`config.mk`:
```
export PLATFORM = asap7
export DESIGN_NAME = apb_mem_slave_flat
export DESIGN_NICKNAME = d
export VERILOG_FILES = /design/src/rtl/apb_mem_slave_if.sv /design/src/rtl/apb_mem_slave.sv /design/src/flat_wrapper.sv
export SDC_FILE = /design/constraint.sdc
export NUM_CORES = 2
export LEC_CHECK = 0
export ABC_CLOCK_PERIOD_IN_PS = 695
export BUFFER_PORTS_ARGS = -buffer_cell BUFx2_ASAP7_75t_R
export CAP_MARGIN = 25
export CELL_PAD_IN_SITES_DETAIL_PLACEMENT = 0
export CELL_PAD_IN_SITES_GLOBAL_PLACEMENT = 1
export CORE_UTILIZATION = 56
export CORNER = BC
export DETAILED_ROUTE_END_ITERATION = 12
export GPL_TIMING_DRIVEN = 0
export PLACE_DENSITY_LB_ADDON = 0.12
export SLEW_MARGIN = 20
export SYNTH_ARGS = -nofsm -noshare
export SYNTH_HDL_FRONTEND = slang
export SYNTH_SLANG_ARGS = --single-unit
export TNS_END_PERCENT = 20
```
`constraint.sdc`:
```
# times in ps, capacitances in fF
create_clock -name PCLK -period 695 [get_ports PCLK]
set_clock_uncertainty 15 [all_clocks]
set_input_delay 139 -clock PCLK [delete_from_list [all_inputs] [get_ports PCLK]]
set_output_delay 139 -clock PCLK [all_outputs]
set_load 1 [all_outputs]
```
`src/rtl/apb_mem_slave_if.sv`:
```
// APB4 requester/completer signal bundle for apb_mem_slave.
// PSTRB exists only when APB_SLAVE_PSTRB_EN is defined.
interface apb_mem_slave_if #(
   parameter int DATA_WIDTH = 32,
   parameter int ADDR_WIDTH = 8
);
   logic                    PSELx;
   logic                    PENABLE;
   logic                    PWRITE;
   logic [ADDR_WIDTH-1:0]   PADDR;
   logic [DATA_WIDTH-1:0]   PWDATA;
`ifdef APB_SLAVE_PSTRB_EN
   logic [DATA_WIDTH/8-1:0] PSTRB;
`endif
   logic [DATA_WIDTH-1:0]   PRDATA;
   logic                    PREADY;
   logic                    PSLVERR;

`ifdef APB_SLAVE_PSTRB_EN
   modport master (output PSELx, PENABLE, PWRITE, PADDR, PWDATA, PSTRB,
                   input  PRDATA, PREADY, PSLVERR);
   modport slave  (input  PSELx, PENABLE, PWRITE, PADDR, PWDATA, PSTRB,
                   output PRDATA, PREADY, PSLVERR);
`else
   modport master (output PSELx, PENABLE, PWRITE, PADDR, PWDATA,
                   input  PRDATA, PREADY, PSLVERR);
   modport slave  (input  PSELx, PENABLE, PWRITE, PADDR, PWDATA,
                   output PRDATA, PREADY, PSLVERR);
`endif
endinterface

```
`src/rtl/apb_mem_slave.sv`:
```
// APB4 completer over a word memory: PREADY after WAIT_CYCLES wait states, PSLVERR past MEM_DEPTH, no backpressure upstream.
// Define APB_SLAVE_PSTRB_EN for per-byte write strobes; otherwise every write stores the full word.
module apb_mem_slave #(
   parameter int DATA_WIDTH  = 32,
   parameter int ADDR_WIDTH  = 8,
   parameter int MEM_DEPTH   = 32,
   parameter int WAIT_CYCLES = 2
) (
   input  logic           PCLK,
   input  logic           PRESET,
   apb_mem_slave_if.slave bus
);
   localparam int STRB_W = DATA_WIDTH / 8;
   localparam int OFF_W  = $clog2(STRB_W);
   localparam int MIDX_W = (MEM_DEPTH > 1) ? $clog2(MEM_DEPTH) : 1;
   localparam int AW1    = ADDR_WIDTH + 1;

   localparam logic [1:0] S_IDLE   = 2'd0;
   localparam logic [1:0] S_WAIT   = 2'd1;
   localparam logic [1:0] S_ACCESS = 2'd2;

   logic [1:0]            state, state_nxt;
   logic [3:0]            cnt, cnt_nxt;
   logic                  wr_q, err_q;
   logic [MIDX_W-1:0]     idx_q;
   logic [DATA_WIDTH-1:0] wdata_q;
`ifdef APB_SLAVE_PSTRB_EN
   logic [STRB_W-1:0]     strb_q;
`endif
   logic [DATA_WIDTH-1:0] mem [MEM_DEPTH];

   logic                  setup, enter_access, commit;
   logic [ADDR_WIDTH-1:0] bus_idx;
   logic [MIDX_W-1:0]     acc_idx;
   logic                  bus_err, acc_wr, acc_err;
   logic [DATA_WIDTH-1:0] rd_word;

   assign setup   = (state == S_IDLE) && bus.PSELx && !bus.PENABLE;
   assign bus_idx = bus.PADDR >> OFF_W;
   assign bus_err = {1'b0, bus_idx} >= AW1'(MEM_DEPTH);

   // With zero wait states ACCESS is entered on the setup edge itself, before the latches are loaded.
   assign acc_wr  = setup ? bus.PWRITE : wr_q;
   assign acc_err = setup ? bus_err : err_q;
   assign acc_idx = setup ? bus_idx[MIDX_W-1:0] : idx_q;
   assign rd_word = mem[acc_idx];

   assign commit  = (state == S_ACCESS) && wr_q && !err_q && bus.PSELx && bus.PENABLE;

   always_comb begin
      state_nxt    = state;
      cnt_nxt      = cnt;
      enter_access = 1'b0;
      case (state)
         S_IDLE: begin
            if (setup) begin
               if (WAIT_CYCLES == 0) begin
                  state_nxt    = S_ACCESS;
                  enter_access = 1'b1;
               end else begin
                  state_nxt = S_WAIT;
                  cnt_nxt   = 4'(WAIT_CYCLES);
               end
            end
         end
         S_WAIT: begin
            if (!bus.PSELx || !bus.PENABLE) begin
               state_nxt = S_IDLE;
               cnt_nxt   = 4'd0;
            end else begin
               cnt_nxt = cnt - 4'd1;
               if (cnt == 4'd1) begin
                  state_nxt    = S_ACCESS;
                  enter_access = 1'b1;
               end
            end
         end
         S_ACCESS: state_nxt = S_IDLE;
         default:  state_nxt = S_IDLE;
      endcase
   end

   always_ff @(posedge PCLK) begin
      if (PRESET) begin
         state       <= S_IDLE;
         cnt         <= 4'd0;
         wr_q        <= 1'b0;
         err_q       <= 1'b0;
         idx_q       <= '0;
         wdata_q     <= '0;
`ifdef APB_SLAVE_PSTRB_EN
         strb_q      <= '0;
`endif
         bus.PREADY  <= 1'b0;
         bus.PSLVERR <= 1'b0;
         bus.PRDATA  <= '0;
         for (int i = 0; i < MEM_DEPTH; i++) mem[i] <= '0;
      end else begin
         state <= state_nxt;
         cnt   <= cnt_nxt;
         if (setup) begin
            wr_q    <= bus.PWRITE;
            err_q   <= bus_err;
            idx_q   <= bus_idx[MIDX_W-1:0];
            wdata_q <= bus.PWDATA;
`ifdef APB_SLAVE_PSTRB_EN
            strb_q  <= bus.PSTRB;
`endif
         end
         bus.PREADY  <= enter_access;
         bus.PSLVERR <= enter_access && acc_err;
         if (enter_access && !acc_wr)
            bus.PRDATA <= acc_err ? '0 : rd_word;
         if (commit) begin
`ifdef APB_SLAVE_PSTRB_EN
            for (int b = 0; b < STRB_W; b++)
               if (strb_q[b]) mem[idx_q][8*b +: 8] <= wdata_q[8*b +: 8];
`else
            mem[idx_q] <= wdata_q;
`endif
         end
      end
   end
endmodule

```
`src/flat_wrapper.sv`:
```
// flat-port wrapper written by rule: the top's interface ports become plain ports
module apb_mem_slave_flat 
#(
   parameter int DATA_WIDTH  = 32,
   parameter int ADDR_WIDTH  = 8,
   parameter int MEM_DEPTH   = 32,
   parameter int WAIT_CYCLES = 2
)
  (PCLK, PRESET, bus_PSELx, bus_PENABLE, bus_PWRITE, bus_PADDR, bus_PWDATA, bus_PRDATA, bus_PREADY, bus_PSLVERR);
  apb_mem_slave_if #(.DATA_WIDTH(DATA_WIDTH), .ADDR_WIDTH(ADDR_WIDTH)) bus_i ();
  input  logic PCLK;
  input  logic PRESET;
  input wire logic [$bits(bus_i.PSELx)-1:0] bus_PSELx;
  input wire logic [$bits(bus_i.PENABLE)-1:0] bus_PENABLE;
  input wire logic [$bits(bus_i.PWRITE)-1:0] bus_PWRITE;
  input wire logic [$bits(bus_i.PADDR)-1:0] bus_PADDR;
  input wire logic [$bits(bus_i.PWDATA)-1:0] bus_PWDATA;
  output wire logic [$bits(bus_i.PRDATA)-1:0] bus_PRDATA;
  output wire logic [$bits(bus_i.PREADY)-1:0] bus_PREADY;
  output wire logic [$bits(bus_i.PSLVERR)-1:0] bus_PSLVERR;
  assign bus_i.PSELx = bus_PSELx;
  assign bus_i.PENABLE = bus_PENABLE;
  assign bus_i.PWRITE = bus_PWRITE;
  assign bus_i.PADDR = bus_PADDR;
  assign bus_i.PWDATA = bus_PWDATA;
  assign bus_PRDATA = bus_i.PRDATA;
  assign bus_PREADY = bus_i.PREADY;
  assign bus_PSLVERR = bus_i.PSLVERR;
  apb_mem_slave #(.DATA_WIDTH(DATA_WIDTH), .ADDR_WIDTH(ADDR_WIDTH), .MEM_DEPTH(MEM_DEPTH), .WAIT_CYCLES(WAIT_CYCLES)) u_core (.PCLK(PCLK), .PRESET(PRESET), .bus(bus_i));
endmodule
```
[Yosys cells after proc, flatten, opt, wreduce, memory -nomap -nowiden]
Memories as Yosys holds them, arrays and structs flattened.
Index checks and enable logic that the tools add are counted.
Operators by class
  add/sub/neg operators: 1
  multipliers: 0
  divide/modulo/power cells: 0
  magnitude comparators: 1
  equality and inequality tests: 5
  shift-type cells: 0
  mux-type cells: 22
  bitwise gates (word level): 0
  reduce and logical (&&, ||, !) cells: 18
Operator list (count)
  32-bit two-way mux: 2
  32-bit OR reduction: 1
  1-bit two-way mux: 11
  5-bit two-way mux: 2
  1-bit logical AND: 8
  4-bit two-way mux: 2
  4-bit case mux with 2 select lines: 1
  6-bit >= comparator (second input constant): 1
  2-bit two-way mux: 3
  4-bit by 1-bit equality test with 1-bit output (second input constant): 1
  1-bit logical NOT: 4
  2-bit case mux with 2 select lines: 1
  2-bit AND reduction: 2
  4-bit by 1-bit subtractor with 4-bit output (second input constant): 1
  3-bit by 1-bit inequality test with 1-bit output (second input constant): 1
  2-bit by 1-bit equality test with 1-bit output (second input constant): 1
  2-bit equality test (second input constant): 1
  2-bit logical NOT: 1
  2-bit by 1-bit inequality test with 1-bit output (second input constant): 1
  2-bit nonzero test: 1
  1-bit logical OR: 1
Storage, ports and cells
  bits in registers: 79
  latch bits: 0
  bits in writable memories: 1024
  memory bits (read-only): 0
  input bits: 45
  output and inout port bits: 34
  logic and storage cells: 57
  memories: 1
Memories
  u_core.mem: depth 32, bits a word 32, rd ports 1, clocked after Yosys merged registers in 0, wr ports 32, line apb_mem_slave.sv:30  | logic [DATA_WIDTH-1:0] mem [MEM_DEPTH];

[Logic depth before layout (Yosys ltp)]
  depth after elaboration: 10
  gate-level depth with buffers: 10
  depth with buffers taken out: 7

[Worst setup path before layout]
OpenSTA, ideal clock, no wires.
  path type: input -> register
  start: input bus_PENABLE
  end: register u_core.bus.PRDATA[30] (netlist name)
  arrival time: 348.7 ps
  path slack: 316.1 ps
  cell stages on the path: 10
  buffers on the path: 5
  path through: BUFx2 -> OR4x1 -> AO22x1 -> BUFx3 -> BUFx4f -> BUFx6f -> BUFx3 -> OAI22x1 -> OA21x2 -> OA211x2
On the way
  word-level cells in the longest chain between the ends: 5
RTL lines
  from (decl): line flat_wrapper.sv:14  | input wire logic [$bits(bus_i.PENABLE)-1:0] bus_PENABLE;
  1-bit logical NOT *: line apb_mem_slave.sv:38, apb_mem_slave.sv:67
  1-bit logical AND / 1-bit logical OR (equally long branches): line apb_mem_slave.sv:38, apb_mem_slave.sv:67
  5-bit two-way mux (tied with other cells): line apb_mem_slave.sv:45  | assign acc_idx = setup ? bus_idx[MIDX_W-1:0] : idx_q;
  memory 32 x 32 bit (tied with other cells)
  32-bit two-way mux / 1-bit logical AND (equally long branches): line apb_mem_slave.sv:113, apb_mem_slave.sv:112
Mark *: on every way between the ends. The rest lies on a longest branch, timed or not.
A chain may end at the register's enable or synchronous reset.

[Final worst setup path]
  start: input bus_PSELx
  end: register u_core.bus.PRDATA[9] (netlist name)
On the way
  word-level cells in the longest chain between the ends: 5
RTL lines
  from (decl): line flat_wrapper.sv:13  | input wire logic [$bits(bus_i.PSELx)-1:0] bus_PSELx;
  1-bit logical AND / 1-bit logical NOT (equally long branches): line apb_mem_slave.sv:38, apb_mem_slave.sv:67
  1-bit logical AND / 1-bit logical OR (equally long branches): line apb_mem_slave.sv:38, apb_mem_slave.sv:67
  5-bit two-way mux (tied with other cells): line apb_mem_slave.sv:45
  memory 32 x 32 bit (tied with other cells)
  32-bit two-way mux / 1-bit logical AND (equally long branches): line apb_mem_slave.sv:113, apb_mem_slave.sv:112
Several ways; a longest one is shown, not always the timed one.

==> results_dict.tcl <==
set metrics [dict create \
    p_leak_nw 499 \
    report.final.hold_viol_count 0 \
    clk_transition_reported_paths_ps 14 \
    fp-row-count 136 \
    fmax_ghz 2.54 \
    post-place-ws_ps 226 \
    grt_pass1_vias 49700 \
    min_period_over_period_pct 56.6 \
    clk_latency_ps 90 \
    cts_resized 0 \
    setup-tns-final_ps 0 \
    port_buffers 75 \
    grt_overflow_total 0 \
    die_height_microns 39.1 \
    groute.layer.m3.usage_pct 42.0 \
    final-setup-viol-count 0 \
    grt_util_m4_pct 8.38 \
    arrival_ps 455 \
    nNetsFinal 5670 \
    maxCapViolCount 0 \
    final_cell_utilization_of_the_core_pct 59.5 \
    irDropWorstVdd_mv 3.41 \
    cts_made_buffers 57 \
    worst_setup_path_start_kind "input pin" \
    critical_path.endpoint_type "flip-flop" \
    most_used_routing_layer "M2" \
    yosysWarningCount 1 \
    powerDensity_mw_per_mm2 5950 \
    synth.avg_cell_area_sq_um 0.140 \
    tritoncts "done" \
    io-pin-count 79 \
    detail_route.wirelength_microns 26800 \
    cpPeakStageDelay_ps 42 \
    layout_setup_ws_ps 302 \
    placedCellCount 5907 \
    worstMarginPinSlew_ps 101 \
    detailedRoute.firstPassIterationCount 7 \
    post_synth_inst_count 5491 \
    die_area_sq_mm 0.00153 \
    most_repeated_library_cell_on_the_critical_path "BUFx2_ASAP7_75t_R" \
    timing.max_slew.rel_slack_pct 68.4 \
    gr-usage-m2_pct 43.1 \
    cp_top_family "simple AND/OR/NAND/NOR gates" \
    cts_post_setup_buffers_inserted 0 \
    post_drt_via_cell_ratio 10.1 \
    cp.required_ps 757 \
    inserted_diodes 0 \
    finalWorstPathRequiredPeriod_ps 393 \
    grt_first_pass_wirelength_microns 35900 \
    finalNonFillerCells 6009 \
    wire_per_inst_microns 4.46 \
    critical_path.cell_chain "BUFx2, INVx1, OR3x1, BUFx3, AOI21x1, NAND2x1, BUFx2, OR5x1, AO32x1, OA211x2" \
    cpMaxStageDelayCell "NAND2x1_ASAP7_75t_R" \
    synth.lib_cells_used.distinct 35 \
    unrepaired_setup_endpoints_after_global_routing "no" \
    detail_route.iter0.violations 1753 \
    clockRootBuffer "BUFx8_ASAP7_75t_R" \
    r2r_slack_ps 318 \
    dp.final_hpwl_microns 20800 \
    coreArea_sq_mm 0.00136 \
    synthesis.area_sq_um 769 \
    synth-seq-cells 1103 \
    sequential_share_of_the_synthesized_area_pct 41.8 \
    crit_path_max_fanout 10 \
    setup.worst_path.class "input pin to flip-flop" \
    worst_hold_path_type "flip-flop to flip-flop" \
    cp_num_buf_inv 4 \
    grt_max_degree 24 \
    grt_use_total_pct 20.2 \
    area_growth_pct 5.01 \
    outcome "finished, final reports clean" \
    start_util_pct 56.6 \
    route.vias.total 60600 \
    clock_tree.buffer_depth 3 \
    fillers 7129 \
    seqCellArea_sq_um 322 \
    hold_buffers 0 \
    total_number_of_h_tree_levels 2 \
    fp.dieW_microns 39.1 \
    mappedNetlistNets 5536 \
    maxSlewViolCount 0 \
    report.power.total_mw 4.81 \
    finalWeightedCongestion 0.680 \
    route.antenna.remaining_nets 0 \
    area_of_combinational_cells_with_multiple_inputs_sq_um 391 \
    layout-drive-gt1-share_pct 19.3 \
    drt_drc_violations_left 0 \
    cts_num_sinks 1103 \
]
[stage by stage]
step,hold WS [ps],cell area (sq um)
global route,28.0,808
finish,27.1,808
floorplan,26.0,769
CTS,27.4,808
detailed placement,26.8,784
global placement,26.7,784
[flip-flops by register name, summed over array words and instances, names as in the netlist]
name / flops
u_core.bus.PREADY: 1
u_core.state: 2
u_core.err_q: 1
u_core.cnt: 4
u_core.wr_q: 1
u_core.idx_q: 5
u_core.wdata_q: 32
u_core.bus.PSLVERR: 1
u_core.mem: 1024
u_core.bus.PRDATA: 32
[synthesized netlist by cell type, drive strengths merged]
| library cell | number | area, sq um |
|---|---|---|
| AO21 | 116 | 10.1 |
| AO211 | 1 | 0.233 |
| NOR2 | 10 | 0.875 |
| NAND2 | 77 | 6.91 |
| AND4 | 7 | 0.714 |
| AO33 | 8 | 1.17 |
| AO221 | 29 | 4.23 |
| OR4 | 45 | 4.61 |
| OR2 | 1 | 0.0875 |
| AND2 | 44 | 3.91 |
| OA21 | 56 | 5.72 |
| AND3 | 505 | 44.3 |
| AOI211 | 361 | 63.2 |
| BUF | 715 | 53.3 |
| OAI22 | 56 | 8.16 |
| AOI22 | 1 | 0.146 |
| OR5 | 56 | 6.53 |
| AO31 | 3 | 0.700 |
| OAI21 | 1053 | 123 |
| OA211 | 74 | 8.63 |
| AO22 | 1 | 0.131 |
| OA31 | 3 | 0.656 |
| DFFHQN | 1103 | 322 |
| OA33 | 8 | 1.17 |
| INV | 76 | 3.32 |
| AO32 | 32 | 3.73 |
| OR3 | 1043 | 91.2 |
| AOI21 | 7 | 0.816 |
[cells in the final DEF, fill, tap and decap left out, drive strengths merged, types with 74 or more instances in the layout]
cell and count:
AO21 116, BUF 883, AND3 505, DFFHQN 1103
INV 85, AOI211 361, OA211 74, OAI21 1053
OR3 1043, NAND2 77
[worst min-delay path, delay by kind of cell (launching register included)]
family,cells,cell delay (ps)
AOI/OAI and AO/OA,1,5
DFF,1,36
and+or+nand+nor,1,13
[layout make-up]
| cell class | instances | share of cell area (%) |
|---|---|---|
| Buffer | 715 | 6.60 |
| Timing Repair Buffer | 75 | 0.677 |
| Clock inverter | 9 | 0.0903 |
| Inverter | 76 | 0.412 |
| Clock buffer | 93 | 2.77 |
| Tap cell | 341 | 1.23 |
| Multi-Input combinational cell | 3597 | 48.4 |
| Sequential cell | 1103 | 39.8 |
[report_power, final]
| part | internal (mW) | switching [mW] | leakage [nW] |
|---|---|---|---|
| sequential | 2.39 | 0.00326 | 182 |
| combinational | 0.196 | 0.439 | 294 |
| clock | 0.898 | 0.877 | 22.2 |
[routing by layer]
layer	wire (microns)	share of wire (%)
M7	13	0.048
M6	12	0.045
M5	1130	4.2
M4	4250	16
M3	13100	49
M2	8340	31
[cell families (layout without fill, tap and decap cells)]
logic type,count (synthesis),count (layout),share of synthesized area [%]
AOI/OAI and AO/OA,1809,1809,30.1
and+or+nand+nor,1788,1788,20.7
DFF,1103,1103,41.8
buffers and inverters,791,968,7.36
[final timing paths]
check / start / to / depth (start not counted)
min reg2reg: u_core.mem[4][25] / u_core.mem[4][25] / 2
max: bus_PSELx / u_core.bus.PRDATA[9] / 10
max reg2reg: u_core.state[0] / u_core.bus.PRDATA[9] / 9
min: u_core.mem[4][25] / u_core.mem[4][25] / 2
No activity file was read; power rests on OpenSTA's default activity.
